$ cat config.mk
export PLATFORM = ihp-sg13g2
export DESIGN_NAME = voucher_scan_ctrl
export DESIGN_NICKNAME = d
export VERILOG_FILES = /design/src/rtl/voucher_scan_ctrl.sv
export SDC_FILE = /design/constraint.sdc
export NUM_CORES = 1
export LEC_CHECK = 0
export BUFFER_PORTS_ARGS = -buffer_cell sg13g2_buf_2
export CORE_AREA = 24 24 205 208
export DETAILED_ROUTE_END_ITERATION = 16
export DIE_AREA = 0 0 229 232
export GPL_ROUTABILITY_DRIVEN = 1
export GPL_TIMING_DRIVEN = 0
export PLACE_DENSITY_LB_ADDON = 0.25
export SLEW_MARGIN = 20
export SYNTH_ARGS = -nofsm -noshare
export SYNTH_HDL_FRONTEND = slang
export SYNTH_SLANG_ARGS = --single-unit
$ cat constraint.sdc
create_clock -name clk -period 2.1 [get_ports clk]
set_clock_uncertainty 0.2 [all_clocks]
set_input_delay 0.315 -clock clk [delete_from_list [all_inputs] [get_ports clk]]
set_output_delay 0.315 -clock clk [all_outputs]
set_load 0.01 [all_outputs]
$ cat src/rtl/voucher_scan_ctrl.sv
// Voucher redemption sequencer: drives the barcode scanner with timeout and
// retry, screens the returned ID against a small circular history of
// redeemed IDs and reports a single registered result per request.

// One history slot: stores a redeemed ID and flags a match against the
// ID currently under check.
module voucher_hist_entry #(
  parameter int ID_W = 16
) (
  input  logic            clk,
  input  logic            reset,
  input  logic            clr,
  input  logic            wr_en,
  input  logic [ID_W-1:0] wr_id,
  input  logic [ID_W-1:0] cmp_id,
  output logic            hit
);

  logic            vld;
  logic [ID_W-1:0] id;

  // Clear has priority so a clear coinciding with a write drops the write.
  always_ff @(posedge clk) begin
    if (reset || clr) begin
      vld <= 1'b0;
      id  <= '0;
    end else if (wr_en) begin
      vld <= 1'b1;
      id  <= wr_id;
    end
  end

  assign hit = vld && (id == cmp_id);

endmodule

module voucher_scan_ctrl #(
  parameter int ID_W        = 16,
  parameter int TIMEOUT_CYC = 16,
  parameter int MAX_RETRY   = 2,
  parameter int HIST_DEPTH  = 8
) (
  input  logic            clk,
  input  logic            reset,
  input  logic            req,
  input  logic            clear_hist,
  output logic            scan_start,
  input  logic            scan_done,
  input  logic [ID_W-1:0] voucher_id_in,
  output logic            busy,
  output logic            done,
  output logic            accepted,
  output logic [1:0]      err_code,
  output logic [ID_W-1:0] voucher_id_out
);

  localparam int TMR_W = $clog2(TIMEOUT_CYC + 1);
  localparam int RTY_W = ($clog2(MAX_RETRY + 1) > 0) ? $clog2(MAX_RETRY + 1) : 1;
  localparam int PTR_W = (HIST_DEPTH > 1) ? $clog2(HIST_DEPTH) : 1;

  localparam logic [1:0] ERR_OK   = 2'd0;
  localparam logic [1:0] ERR_TMO  = 2'd1;
  localparam logic [1:0] ERR_ZERO = 2'd2;
  localparam logic [1:0] ERR_DUP  = 2'd3;

  typedef enum logic [2:0] {
    S_IDLE,
    S_START,
    S_WAIT,
    S_CHECK,
    S_DONE
  } state_t;

  state_t state, state_nx;

  logic [TMR_W-1:0] timer, timer_nx;
  logic [RTY_W-1:0] retry, retry_nx;
  logic [ID_W-1:0]  id_r, id_nx;
  logic [1:0]       err_r, err_nx;
  logic             hist_wr;
  logic [PTR_W-1:0] wr_ptr;

  logic            acc_nx;
  logic [1:0]      err_code_nx;
  logic [ID_W-1:0] vid_out_nx;

  logic [HIST_DEPTH-1:0] hit_vec;
  logic [HIST_DEPTH-1:0] wr_sel;

  logic tmo;
  assign tmo = (timer == TMR_W'(TIMEOUT_CYC - 1));

  // History slots, one per entry; the write goes to the slot at wr_ptr.
  for (genvar i = 0; i < HIST_DEPTH; i++) begin : g_hist
    assign wr_sel[i] = hist_wr && (wr_ptr == PTR_W'(i));
    voucher_hist_entry #(.ID_W(ID_W)) u_ent (
      .clk    (clk),
      .reset  (reset),
      .clr    (clear_hist),
      .wr_en  (wr_sel[i]),
      .wr_id  (id_r),
      .cmp_id (id_r),
      .hit    (hit_vec[i])
    );
  end

  // Next-state, datapath next values and next registered outputs.
  always_comb begin
    state_nx    = state;
    timer_nx    = timer;
    retry_nx    = retry;
    id_nx       = id_r;
    err_nx      = err_r;
    hist_wr     = 1'b0;
    acc_nx      = accepted;
    err_code_nx = err_code;
    vid_out_nx  = voucher_id_out;
    unique case (state)
      S_IDLE: begin
        if (req) begin
          state_nx = S_START;
          retry_nx = '0;
        end
      end
      S_START: begin
        timer_nx = '0;
        state_nx = S_WAIT;
      end
      S_WAIT: begin
        timer_nx = timer + TMR_W'(1);
        // A scan result in the last timeout cycle still counts.
        if (scan_done) begin
          id_nx    = voucher_id_in;
          state_nx = S_CHECK;
        end else if (tmo) begin
          if (retry < RTY_W'(MAX_RETRY)) begin
            retry_nx = retry + RTY_W'(1);
            state_nx = S_START;
          end else begin
            err_nx   = ERR_TMO;
            id_nx    = '0;
            state_nx = S_DONE;
          end
        end
      end
      S_CHECK: begin
        if (id_r == '0) begin
          err_nx = ERR_ZERO;
        end else if (|hit_vec) begin
          err_nx = ERR_DUP;
        end else begin
          err_nx  = ERR_OK;
          hist_wr = 1'b1;
        end
        state_nx = S_DONE;
      end
      S_DONE: begin
        state_nx = S_IDLE;
      end
      default: begin
        state_nx = S_IDLE;
      end
    endcase
    // Result outputs change only as DONE is entered and hold otherwise.
    if (state_nx == S_DONE) begin
      acc_nx      = (err_nx == ERR_OK);
      err_code_nx = err_nx;
      vid_out_nx  = id_nx;
    end
  end

  // State register and registered outputs.
  always_ff @(posedge clk) begin
    if (reset) begin
      state          <= S_IDLE;
      scan_start     <= 1'b0;
      busy           <= 1'b0;
      done           <= 1'b0;
      accepted       <= 1'b0;
      err_code       <= '0;
      voucher_id_out <= '0;
    end else begin
      state          <= state_nx;
      scan_start     <= (state_nx == S_START);
      busy           <= (state_nx != S_IDLE);
      done           <= (state_nx == S_DONE);
      accepted       <= acc_nx;
      err_code       <= err_code_nx;
      voucher_id_out <= vid_out_nx;
    end
  end

  // Attempt timer, retry count, latched ID and pending error code.
  always_ff @(posedge clk) begin
    if (reset) begin
      timer <= '0;
      retry <= '0;
      id_r  <= '0;
      err_r <= '0;
    end else begin
      timer <= timer_nx;
      retry <= retry_nx;
      id_r  <= id_nx;
      err_r <= err_nx;
    end
  end

  // Write pointer; wraps naturally since the depth is a power of two.
  always_ff @(posedge clk) begin
    if (reset || clear_hist) begin
      wr_ptr <= '0;
    end else if (hist_wr) begin
      wr_ptr <= wr_ptr + PTR_W'(1);
    end
  end

endmodule
=== Word level (Yosys, flattened, before mapping) ===
Cells that the tools add are included.

* Register bits after elaboration: 189
* Bits of input ports: 21
* Output and inout port bits: 22
* Word-level logic and storage cells: 107

* $add $sub $neg: 3
* Order comparisons: 1
* Equal/unequal tests: 25
* Mux-type cells: 24
* Reduce and logical (&&, ||, !) cells: 26

{| class="wikitable"
|+ Operator list
! operator !! count
|-
| == test 16 bit || 8
|-
| 2-to-1 mux 16 bit || 4
|-
| 2-to-1 mux 2 bit || 9
|-
| logical AND 1 bit || 16
|-
| zero test 16 bit || 1
|-
| == test 3 bit (second input constant) || 5
|-
| == test 3 x 2 -> 1 bit (second input constant) || 4
|-
| 2-to-1 mux 3 bit || 4
|-
| one-hot mux 3 bit (4 select lines) || 1
|-
| one-hot mux 5 bit (2 select lines) || 1
|-
| == test 3 x 1 -> 1 bit (second input constant) || 3
|-
| inequality test 2 bit (second input constant) || 4
|-
| one-hot mux 2 bit (2 select lines) || 2
|-
| OR reduction 8 bit || 1
|-
| zero test 3 bit || 2
|-
| adder 5 x 1 -> 5 bit (second input constant) || 1
|-
| == test 5 x 4 -> 1 bit (second input constant) || 1
|-
| AND reduction 5 bit || 1
|-
| nonzero test 2 bit || 2
|-
| adder 3 x 1 -> 3 bit (second input constant) || 1
|-
| 2-to-1 mux 1 bit || 3
|-
| nonzero test 3 bit || 1
|-
| adder 2 x 1 -> 2 bit (second input constant) || 1
|-
| zero test 2 bit || 1
|-
| other kinds (2) || 2
|}

=== Logic depth before layout (Yosys ltp) ===
Gate-level depths: netlist of the first run.

* Word-level depth: 7
* Mapped depth: 12
* Depth with buffers taken out: 7

=== By module ===
From an unflattened synthesis of the first run, not the netlist that was laid out.

* Cell total of the unflattened synthesis: 1060
* Area total of the unflattened synthesis: 17597.8 µm²

{| class="wikitable"
|+ Modules (own cells, without submodules)
! module !! times used !! cells each !! area an instance (µm²)
|-
| voucher_hist_entry || 8 || 96 || 1611.2
|-
| voucher_scan_ctrl || 1 || 292 || 4708.3
|}

=== Worst setup path after synthesis of the first run ===
OpenSTA, ideal clock, no wires.

* Path type: reg-to-reg
* Start: reg id_r[3]
* End: reg g_hist[6].u_ent.id[0]
* Arrival time: 1.388 ns
* Data required time: 1.778 ns
* Setup slack: 0.390 ns
* Cell stages (with the launch flop): 13
* Buffers on the path: 5
* Clock period less this slack: 1.710 ns
* Path through: dfrbpq_1 > buf_16 > buf_16 > xnor2_1 > nand4_1 > nor4_2 > nand3_1 > and3_2 > buf_8 > nand4_1 > buf_8 > buf_16 > mux2_1

* Cells in the longest elaborated chain, start to end: 7

{| class="wikitable"
|+ RTL lines
! item !! line !! RTL
|-
| start: declaration || 78 || <nowiki>logic [ID_W-1:0] id_r, id_nx;</nowiki>
|-
| start signal: assignment || 203 || <nowiki>id_r <= id_nx;</nowiki>
|-
| == test 16 bit || 33 || <nowiki>assign hit = vld && (id == cmp_id);</nowiki>
|-
| logical AND 1 bit || 33 ||
|-
| OR reduction 8 bit || 149 || <nowiki>end else if (|hit_vec) begin</nowiki>
|-
| 2-to-1 mux 1 bit || 149 ||
|-
| 2-to-1 mux 1 bit * || 147 || <nowiki>if (id_r == '0) begin</nowiki>
|-
| 2-to-1 mux 1 bit * || 118 || <nowiki>unique case (state)</nowiki>
|-
| logical AND 1 bit * || 95 || <nowiki>assign wr_sel[i] = hist_wr && (wr_ptr == PTR_W'(i));</nowiki>
|-
| end signal: assignment || 29 || <nowiki>id <= wr_id;</nowiki>
|-
| end: declaration || 20 || <nowiki>logic [ID_W-1:0] id;</nowiki>
|}

Mark *: on every way between the ends. The rest lies on a longest branch, timed or not.
A chain may end at the register's enable or synchronous reset.

=== Final worst setup path of the first run ===
* Start: reg id_r[10]
* End: reg g_hist[0].u_ent.id[15]

* Cells in the longest elaborated chain, start to end: 7

{| class="wikitable"
|+ RTL lines
! item !! line
|-
| == test 16 bit || 33
|-
| logical AND 1 bit || 33
|-
| OR reduction 8 bit || 149
|-
| 2-to-1 mux 1 bit || 149
|-
| 2-to-1 mux 1 bit * || 147
|-
| 2-to-1 mux 1 bit * || 118
|-
| logical AND 1 bit * || 95
|-
| end signal: assignment || 29
|-
| end: declaration || 20
|}

Marks and branches as above.

==> results of run 1 <==
-- flip-flops by register name, indices dropped and copies added (netlist names) --
name	cells
busy	1
accepted	1
timer	5
scan_start	1
g_hist.u_ent.vld	8
retry	2
state	2
wr_ptr	3
g_hist.u_ent.id	128
voucher_id_out	16
done	1
id_r	16
err_code	2
-- area by class of cell --
type / instances / area, µm²
buffer: 93 / 1630
clock buffer: 49 / 1500
clock inverter: 6 / 32.7
fill: 1238 / 7980
inverter: 16 / 87.1
multi-input combinational: 703 / 8490
sequential: 186 / 9140
tie: 186 / 1350
timing repair buffer: 190 / 2620
-- what timing repair did --
item / in CTS / in global routing
hold buffers: 17 / 0
endpoints found under the hold margin: 17 / 0
pin swaps: 41 / 30
cloned: 0 / 0
gates resized for setup: 105 / 36
setup buffers: 42 / 37
endpoints found under the setup margin: 142 / 119
-- critical path: cells and delay by family (launching register included) --
family                 cells  cell delay (ns)
AND/OR/NAND/NOR            5             0.86
flip-flops                 1             0.22
XOR/XNOR                   1             0.14
buffers and inverters      6             0.52
multiplexers               1             0.15
-- cells by family (layout without fill, tap and decap cells) --
family	Yosys count	after routing	share of synthesized area, %
XOR/XNOR	131	131	9.89
AO/OA/AOI/OAI	74	74	3.81
AND/OR/NAND/NOR	368	368	17.6
buffers and inverters	113	354	8.98
flip-flops	186	186	47.4
multiplexers	130	130	12.3
other	1	186	0.0377
-- power breakdown --
part	switching, W	total [W]	internal, W
Sequential	0.00000960	0.00484	0.00483
Clock	0.00118	0.00345	0.00227
Combinational	0.000311	0.000538	0.000227
-- cell usage in the layout, fill, tap and decap left out, drive strengths merged, types with 17 or more instances in the layout --
| cell | netlist | final |
|---|---|---|
| nor4 | 19 | 19 |
| nand4 | 46 | 46 |
| and2 | 153 | 153 |
| nand3 | 26 | 26 |
| a22oi | 25 | 25 |
| nand2 | 44 | 44 |
| dlygate4sd3 | 0 | 17 |
| tiehi | 1 | 186 |
| buf | 96 | 314 |
| dfrbpq | 186 | 186 |
| nor2 | 39 | 39 |
| mux2 | 130 | 130 |
| a21oi | 37 | 37 |
| inv | 16 | 22 |
| xnor2 | 122 | 122 |
-- cells in the mapped netlist (all sizes together) --
| library cell | number |
|---|---|
| nor2 | 39 |
| and3 | 4 |
| nand2 | 44 |
| nand2b | 6 |
| xor2 | 9 |
| nor4 | 19 |
| and4 | 5 |
| inv | 16 |
| tiehi | 1 |
| or4 | 2 |
| dfrbpq | 186 |
| mux2 | 130 |
| or2 | 2 |
| a21oi | 37 |
| xnor2 | 122 |
| nand3 | 26 |
| buf | 96 |
| nand3b | 1 |
| nand4 | 46 |
| nor2b | 6 |
| dlygate4sd2 | 1 |
| o21ai | 9 |
| and2 | 153 |
| a22oi | 25 |
| a21o | 3 |
| nor3 | 12 |
| or3 | 3 |
-- per-stage QoR --
step / power (W) / utilization, % / area, µm² / hold WS, ns / instances
floorplan: 0.00517 / - / 20600 / 0.0740 / 1188
global placement: 0.00528 / 63.8 / 21000 / 0.0864 / 1229
detailed placement: 0.00531 / 65.0 / 21300 / 0.0894 / 1282
CTS: 0.00875 / 73.6 / 24200 / 0.0142 / 1395
global route: 0.00900 / 75.7 / 24900 / 0.0533 / 1429
finish: 0.00883 / 75.7 / 24900 / 0.0437 / 1429
-- how the worst max path moves through the flow --
stage               startpoint                endpoint  slack (ns)  cells past startpoint
finish                id_r[10]  g_hist[0].u_ent.id[15]       -0.12                     13
global route          id_r[10]  g_hist[0].u_ent.id[15]       -0.16                     13
CTS                    id_r[8]  g_hist[3].u_ent.id[12]       0.002                     13
detailed placement    id_r[12]   g_hist[3].u_ent.id[9]       -0.92                     14
global placement      id_r[10]   g_hist[6].u_ent.id[0]       -0.05                     11
floorplan              id_r[3]   g_hist[6].u_ent.id[0]        0.39                     12
-- layer usage --
metal   routed length [µm]  GRT usage (%)  vias to the layer above  share of wire (%)
Metal5                 158              0                        -               0.32
Metal1                   -              -                     4215                  -
Metal3               20300           18.2                      537                 41
Metal2               23900           29.5                     4111                 48
Metal4                5490           2.54                       16                 11
==> results.yml, run 1 <==
layout:
  syn2layout_area_growth_pct: 29.2
  antenna_cells: 0
  drive_above_1_share_pct: 15.6
  nets: 1446
floorplanning:
  row_count: 48
  die_x_um: 229
  dieArea_um2: 53100
  ios: 43
  die_y_um: 232
  core_area_um2: 32800
  start_util_pct: 58.6
  tapCellCount: 0
synthesis:
  yosysWarnings: 1
  synth_seq_area_share_pct: 47.4
  yosysUniqueCellTypes: 37
  synthTopCellsByArea: "dfrbpq_1 (47%), mux2_1 (12%), xnor2_1 (9.2%), and2_1 (7.2%), buf_8 (3.6%)"
  synth_top_area_share_pct: 47.4
  syn_inst: 1003
  postSynthAreaPerCell_um2: 19.2
  syn_area_um2: 19200
  yosys.area.top_type: "dfrbpq_1"
  synth_seq_cells: 186
worst_hold_path:
  min_from: "req"
  holdPathStages: 4
  min_to: "state[0]"
  hp-class: "input port to register"
timing:
  hold_viol_final: 0
  setup_viol: 108
  fmax_mhz: 450
  slew_headroom_pct: 85.1
  slew_viol_final: 0
  drv_fanout: 1
  tightest_slew_ns: 0.373
  period_minus_slack_ns: 2.22
  finalSetupTns_ns: -6.78
  period_share_pct: 106
  rsz0062_at_grt: "true"
  setup_ws_ns: -0.122
cts:
  cts.sinks: 186
  clk_pin_slew_ns: 0.03
  tritoncts: "built"
  clock_tree.buffer_depth: 3
  h-tree-depth: 5
  clockRootBuffer: "buf_8"
  cts_buffers: 49
  clock_latency_ns: 0.38
worst_setup_path:
  crit_slowest_cell: "nand3_1"
  r2r_slack_ns: -0.12
  worstPathMaxFanout: 8
  worstReg2RegStart: "id_r[10]"
  startpoint_type: "register"
  cpPeakStageDelay_ns: 0.27
  reg2reg_to: "g_hist[0].u_ent.id[15]"
  path_cells: "buf_8 > buf_16 > xnor2_1 > nand4_1 > nor4_1 > nand3_1 > and4_1 > buf_8 > nand3_1 > buf_8 > buf_16 > buf_16 > mux2_1"
  required_ns: 2.15
  rr_worst_depth: 13
  critical_path_arrival_ns: 2.27
  critPathKind: "register to register"
  crit_path_end_kind: "register"
placement:
  place_congestion: 0.480
  dp_slack_ns: -0.916
  dpl.hpwl_mm: 32.9
  io_buffers: 41
detailed_routing:
  routed_via_density: 6.21
  dr.pass1.iters: 5
  drcViolationCount: 0
  drt_iter0_drc: 679
  drt-total-wl_mm: 49.9
  wl_per_cell_um: 34.9
  ant_nets: 0
  dr_total_vias: 8879
grt:
  grt_max_degree: 17
  grt_overflow: 0
  antenna_found_initial: 0
  grt_pass1_vias: 8630
  grt_usage_pct: 12.2
  grt_pass1_wl_mm: 70.4
power_and_ir_drop:
  cellLeakagePower_nw: 738
  power.density_nw_per_um2: 355
  ir_drop_uv: 8280
run:
  drv_cap: 0
status:
  violations: "fanout limit, setup timing"
  outcome: "finished, violations left"
(Power assumes the default switching activity.)
==> inputs of run 2 (changes only) <==
--- a/config.mk
+++ b/config.mk
@@ -6,11 +6,12 @@
 export NUM_CORES = 1
 export LEC_CHECK = 0
 export BUFFER_PORTS_ARGS = -buffer_cell sg13g2_buf_2
-export CORE_AREA = 24 24 205 208
+export CORE_AREA = 24 24 232 235
 export DETAILED_ROUTE_END_ITERATION = 16
-export DIE_AREA = 0 0 229 232
+export DIE_AREA = 0 0 256 259
 export GPL_ROUTABILITY_DRIVEN = 1
 export GPL_TIMING_DRIVEN = 0
+export MAX_ROUTING_LAYER = Metal4
 export PLACE_DENSITY_LB_ADDON = 0.25
 export SLEW_MARGIN = 20
 export SYNTH_ARGS = -nofsm -noshare
==> run 2 against run 1 <==
Total power about the same. Clock power about the same. Die area increased by 25%. Clock-buffer cell count unchanged. Combinational power about the same. Sequential share of layout area about the same. Global-route usage increased by 0.90 points. Cell area about the same. Critical path type unchanged. Non-clock buffer count decreased by 4. Worst hold slack got worse by 0.0034 ns. The flow finishes with violations (fanout limit). Highest routed layer is now Metal4.
==> results.yml, run 2 (synthesized netlist as in run 1, its figures left out) <==
worst_setup_path:
  critical_path_arrival_ns: 2.13
  rr_worst_depth: 16
  path_cells: "buf_8 > buf_8 > xnor2_1 > nand4_1 > nor2_2 > a22oi_1 > buf_1 > buf_1 > buf_1 > buf_1 > buf_1 > buf_1 > buf_1 > nand2_2 > nor4_2 > mux2_1"
  r2r_slack_ns: 0.02
  cpMostUsedCell: "buf_1"
  worstPathMaxFanout: 8
  required_ns: 2.15
  cpPeakStageDelay_ns: 0.22
  reg2reg_to: "wr_ptr[1]"
  crit_family: "buffers and inverters"
  critPathKind: "register to register"
  crit_path_end_kind: "register"
  worstReg2RegStart: "id_r[12]"
  cp_num_buf_inv: 9
  worst-path-stages: 16
  crit_slowest_cell: "dfrbpq_2"
  startpoint_type: "register"
  endpoint: "wr_ptr[1]"
  crit_path_start: "id_r[12]"
layout:
  drive_above_1_share_pct: 15.5
  regMostFlops: "g_hist.u_ent.id"
  fillers: 2230
  largest_register_ffs: 128
  layout_common_cells: "tiehi (186), dfrbpq_1 (170), and2_1 (153), buf_1 (129), mux2_1 (127)"
  design_area_um2: 24900
  fin_util_pct: 57.5
  antenna_cells: 0
  syn2layout_area_growth_pct: 29.2
  reg_top3: "g_hist.u_ent.id: 128 flops, id_r: 16 flops, voucher_id_out: 16 flops"
  nets: 1442
  final_common_cell: "tiehi"
timing:
  hold_viol_final: 0
  period_minus_slack_ns: 2.08
  rsz0062_at_grt: "true"
  period_share_pct: 99.0
  tightest_slew_ns: 0.359
  slew_viol_final: 0
  fmax_mhz: 481
  slew_headroom_pct: 85.7
  setup_viol: 0
  drv_fanout: 1
floorplanning:
  die_y_um: 259
  dieArea_um2: 66300
  core_area_um2: 43200
  tapCellCount: 0
  ios: 43
  start_util_pct: 44.5
  row_count: 55
  die_x_um: 256
cts:
  clk_pin_slew_ns: 0.03
  clock_latency_ns: 0.38
  clockRootBuffer: "buf_8"
  clock_tree.buffer_depth: 3
  tritoncts: "built"
  cts.sinks: 186
  h-tree-depth: 5
  cts_buffers: 49
power_and_ir_drop:
  ir_drop_uv: 7670
  cellLeakagePower_nw: 1350
  power.density_nw_per_um2: 355
detailed_routing:
  drcViolationCount: 0
  routed_via_density: 5.89
  dr_total_vias: 8400
  drt_iter0_drc: 454
  ant_nets: 0
  wl_per_cell_um: 33.3
  drt-total-wl_mm: 47.5
  dr.pass1.iters: 5
placement:
  io_buffers: 41
  dpl.hpwl_mm: 33.1
  place_congestion: 0.595
  postPlaceCellArea_um2: 21300
status:
  violations: "fanout limit"
  outcome: "finished, violations left"
grt:
  grt_usage_pct: 13.1
  grt_max_degree: 17
  grt_pass1_wl_mm: 67.7
  grt_overflow: 0
  antenna_found_initial: 0
  grt_pass1_vias: 8302
worst_hold_path:
  hp-class: "input port to register"
run:
  drv_cap: 0
-- run 2: report_power, final --
part | total [W] | switching, W | internal, W
sequential | 0.00484 | 0.00000987 | 0.00483
clock | 0.00345 | 0.00118 | 0.00227
combinational | 0.000539 | 0.000306 | 0.000233
total | 0.00883 | 0.00150 | 0.00733
-- run 2: how the worst min path moves through the flow --
stage,startpoint,endpoint,cells after the start
floorplan,g_hist[4].u_ent.vld,g_hist[4].u_ent.vld,2
global placement,g_hist[4].u_ent.vld,g_hist[4].u_ent.vld,2
detailed placement,accepted,accepted,2
CTS,req,state[0],4
global route,reset,state[0],2
finish,reset,state[0],2
-- run 2: per-layer routing --
| metal | global-route usage, % | wire length (µm) |
|---|---|---|
| Metal5 | - | 0 |
| Metal4 | 0.505 | 2670 |
| Metal3 | 14.6 | 20300 |
| Metal2 | 23.8 | 24500 |
-- run 2: per-stage QoR --
stage	TNS, ns	hold slack (ns)	worst slack, ns	total power (W)	std cells
after floorplan	0	0.0740	0.390	0.00517	1188
after global placement	-2.03	0.0913	-0.0555	0.00529	1229
after detailed placement	-81.49	0.0934	-0.955	0.00532	1282
after CTS	0	0.0273	0.0000826	0.00880	1386
after global routing	-3.59	0.0354	-0.0747	0.00903	1425
final	0	0.0403	0.0210	0.00883	1425
-- run 2: area by class of cell --
type                            count  area, µm²  share of cell area [%]
Sequential cell                   186       9140                    36.8
Multi-Input combinational cell    703       8490                    34.1
Timing Repair Buffer              188       2720                    10.9
Buffer                             91       1540                    6.19
Clock buffer                       49       1500                    6.05
Tie cell                          186       1350                    5.43
Inverter                           16       87.1                   0.350
Clock inverter                      6       32.7                   0.131
-- run 2: worst reg2reg max path, delay by kind of cell (launching register included) --
family / cells / stage delay (ns)
muxes: 1 / 0.20
AOI/OAI and AO/OA: 1 / 0.17
DFF: 1 / 0.22
xor gates and xnor gates: 1 / 0.12
and+or+nand+nor: 4 / 0.33
buffers and inverters: 9 / 0.73
-- run 2: what timing repair did --
item,4_1_cts,5_1_grt
hold buffers,16,0
pin swaps,48,40
setup endpoints to repair,142,118
gates resized for setup,108,38
setup buffers,34,44
endpoints found under the hold margin,16,0
==> inputs of run 3 (changes only) <==
--- a/config.mk
+++ b/config.mk
@@ -7,6 +7,7 @@
 export LEC_CHECK = 0
 export BUFFER_PORTS_ARGS = -buffer_cell sg13g2_buf_2
 export CORE_AREA = 24 24 232 235
+export CTS_BUF_LIST = sg13g2_buf_8
 export DETAILED_ROUTE_END_ITERATION = 16
 export DIE_AREA = 0 0 256 259
 export GPL_ROUTABILITY_DRIVEN = 1
==> run 3 against run 2 <==
The run still ends with fanout limit unresolved. Core utilization decreased by 0.86 points. Worst hold slack gained 0.057 ns. Global-route usage is essentially flat. Die area unchanged. Register-to-register slack about the same. Via count grew 1.8%. Critical path type unchanged. Largest cell class unchanged.
==> results.yml, run 3 (synthesized netlist as in run 1, its figures left out) <==
timing:
  slew_viol_final: 0
  tightest_slew_ns: 0.361
  setup_ws_ns: 0.00676
  fmax_mhz: 478
  period_minus_slack_ns: 2.09
  setup_viol: 0
  whs_ns: 0.0971
  finalSetupTns_ns: 0
  rsz0062_at_grt: "true"
  hold_viol_final: 0
  slew_headroom_pct: 85.6
  period_share_pct: 99.7
  drv_fanout: 1
layout:
  nets: 1452
  final_common_cell: "tiehi"
  finalNonFillerCells: 1435
  syn2layout_area_growth_pct: 27.3
  largest_register_ffs: 128
  design_area_um2: 24500
  drive_above_1_share_pct: 15.5
  fillers: 2260
  reg_top3: "g_hist.u_ent.id: 128 flops, id_r: 16 flops, voucher_id_out: 16 flops"
  antenna_cells: 0
  multiInputGateArea_um2: 8480
  regMostFlops: "g_hist.u_ent.id"
  layout_common_cells: "tiehi (186), dfrbpq_1 (170), and2_1 (153), buf_1 (137), mux2_1 (127)"
  seqCellArea_um2: 9140
floorplanning:
  tapCellCount: 0
  row_count: 55
  core_area_um2: 43200
  start_util_pct: 44.5
  ios: 43
  die_y_um: 259
  dieArea_um2: 66300
  die_x_um: 256
grt:
  grt_pass1_wl_mm: 67.5
  antenna_found_initial: 0
  grt_pass1_vias: 8288
  grt_usage_pct: 13.0
  grt_overflow: 0
  grt_max_degree: 17
power_and_ir_drop:
  p_sw_w: 0.00140
  seqPwrFrac_pct: 59.2
  cellLeakagePower_nw: 1360
  ir_drop_uv: 7810
  p_sw_share_pct: 17.1
  p_int_w: 0.00678
  clkPwrFrac_pct: 34.2
  power.density_nw_per_um2: 334
  combPwrFrac_pct: 6.6
worst_setup_path:
  required_ns: 2.09
  r2r_slack_ns: 0.007
  crit_path_end_kind: "register"
  startpoint_type: "register"
  critical_path_arrival_ns: 2.08
  critPathKind: "register to register"
  worstPathMaxFanout: 8
placement:
  place_congestion: 0.595
  dpl.hpwl_mm: 33.1
  postPlaceCellArea_um2: 21300
  io_buffers: 41
  dp.cells: 1282
  dp_slack_ns: -0.955
detailed_routing:
  ant_nets: 0
  wl_per_cell_um: 33.1
  wl_metal2_mm: 24.6
  routed_via_density: 5.96
  wl_metal3_mm: 20.3
  drt_iter0_drc: 554
  drcViolationCount: 0
  wl_metal4_mm: 2.53
  dr_total_vias: 8554
  dr.pass1.iters: 5
  drt-total-wl_mm: 47.5
status:
  outcome: "finished, violations left"
  violations: "fanout limit"
cts:
  cts.sinks: 186
  cts_buffers: 49
  h-tree-depth: 5
  clk_pin_slew_ns: 0.03
  clockRootBuffer: "buf_8"
  tritoncts: "built"
  clock_tree.buffer_depth: 3
  clock_latency_ns: 0.31
run:
  drv_cap: 0
worst_hold_path:
  hp-class: "register to register"
## run 3: changes by cell type in the layout (fill, tap and decap cells not counted)
| cell | previous run | this run |
|---|---|---|
| buf_1 | 129 | 137 |
| nand2_1 | 41 | 43 |
| buf_4 | 17 | 19 |
| buf_2 | 48 | 51 |
| nand2_2 | 3 | 1 |
| nor2_2 | 3 | 4 |
| buf_16 | 51 | 32 |
| nor2_1 | 36 | 35 |
| buf_8 | 66 | 82 |
## run 3: what timing repair did
item | 4_1_cts | 5_1_grt
endpoints found under the hold margin | 16 | 0
pin swaps | 42 | 53
hold buffers | 16 | 0
setup buffers | 34 | 53
resized for setup | 105 | 40
endpoints found under the setup margin | 142 | 114
## run 3: cell type report
cell class	instances	share of cell area (%)
Sequential cell	186	37.3
Multi-Input combinational cell	703	34.6
Timing Repair Buffer	197	11.1
Buffer	92	6.22
Tie cell	186	5.51
Clock buffer	49	4.72
Inverter	16	0.356
Clock inverter	6	0.133
## run 3: power by group through the flow
| stage | clock, W | sequential (W) | combinational (W) |
|---|---|---|---|
| after floorplan | 0 | 0.00488 | 0.000293 |
| after global placement | 0 | 0.00488 | 0.000413 |
| after detailed placement | 0 | 0.00488 | 0.000440 |
| after CTS | 0.00280 | 0.00484 | 0.000501 |
| after global routing | 0.00295 | 0.00483 | 0.000583 |
| final | 0.00280 | 0.00484 | 0.000541 |
## run 3: through the flow
stage	utilization, %	total power [W]
floorplan	-	0.00517
global placement	48.5	0.00529
detailed placement	49.4	0.00532
CTS	54.9	0.00813
global route	56.7	0.00837
finish	56.7	0.00817
## run 3: worst max-delay path, cell delays in order (launching register included)
cell	delay [ns]
dfrbpq_2	0.20
buf_8	0.08
buf_16	0.08
xnor2_1	0.12
nand4_1	0.14
nor4_2	0.17
nand3_1	0.25
and4_1	0.17
buf_8	0.09
nand4_1	0.07
buf_8	0.10
buf_4	0.12
mux2_1	0.17
## run 3: final timing paths
kind         cells after the start                     to  startpoint
max                             12  g_hist[6].u_ent.id[4]    id_r[11]
min                              2               accepted    accepted
max reg2reg                     12  g_hist[6].u_ent.id[4]    id_r[11]
min reg2reg                      2               accepted    accepted
## run 3: layer usage
layer,vias to the layer above,share of wire [%],GRT usage [%]
Metal1,4225,-,-
Metal2,4013,52,23.7
Metal3,316,43,14.6
Metal4,0,5.3,0.332
Metal5,-,0,-
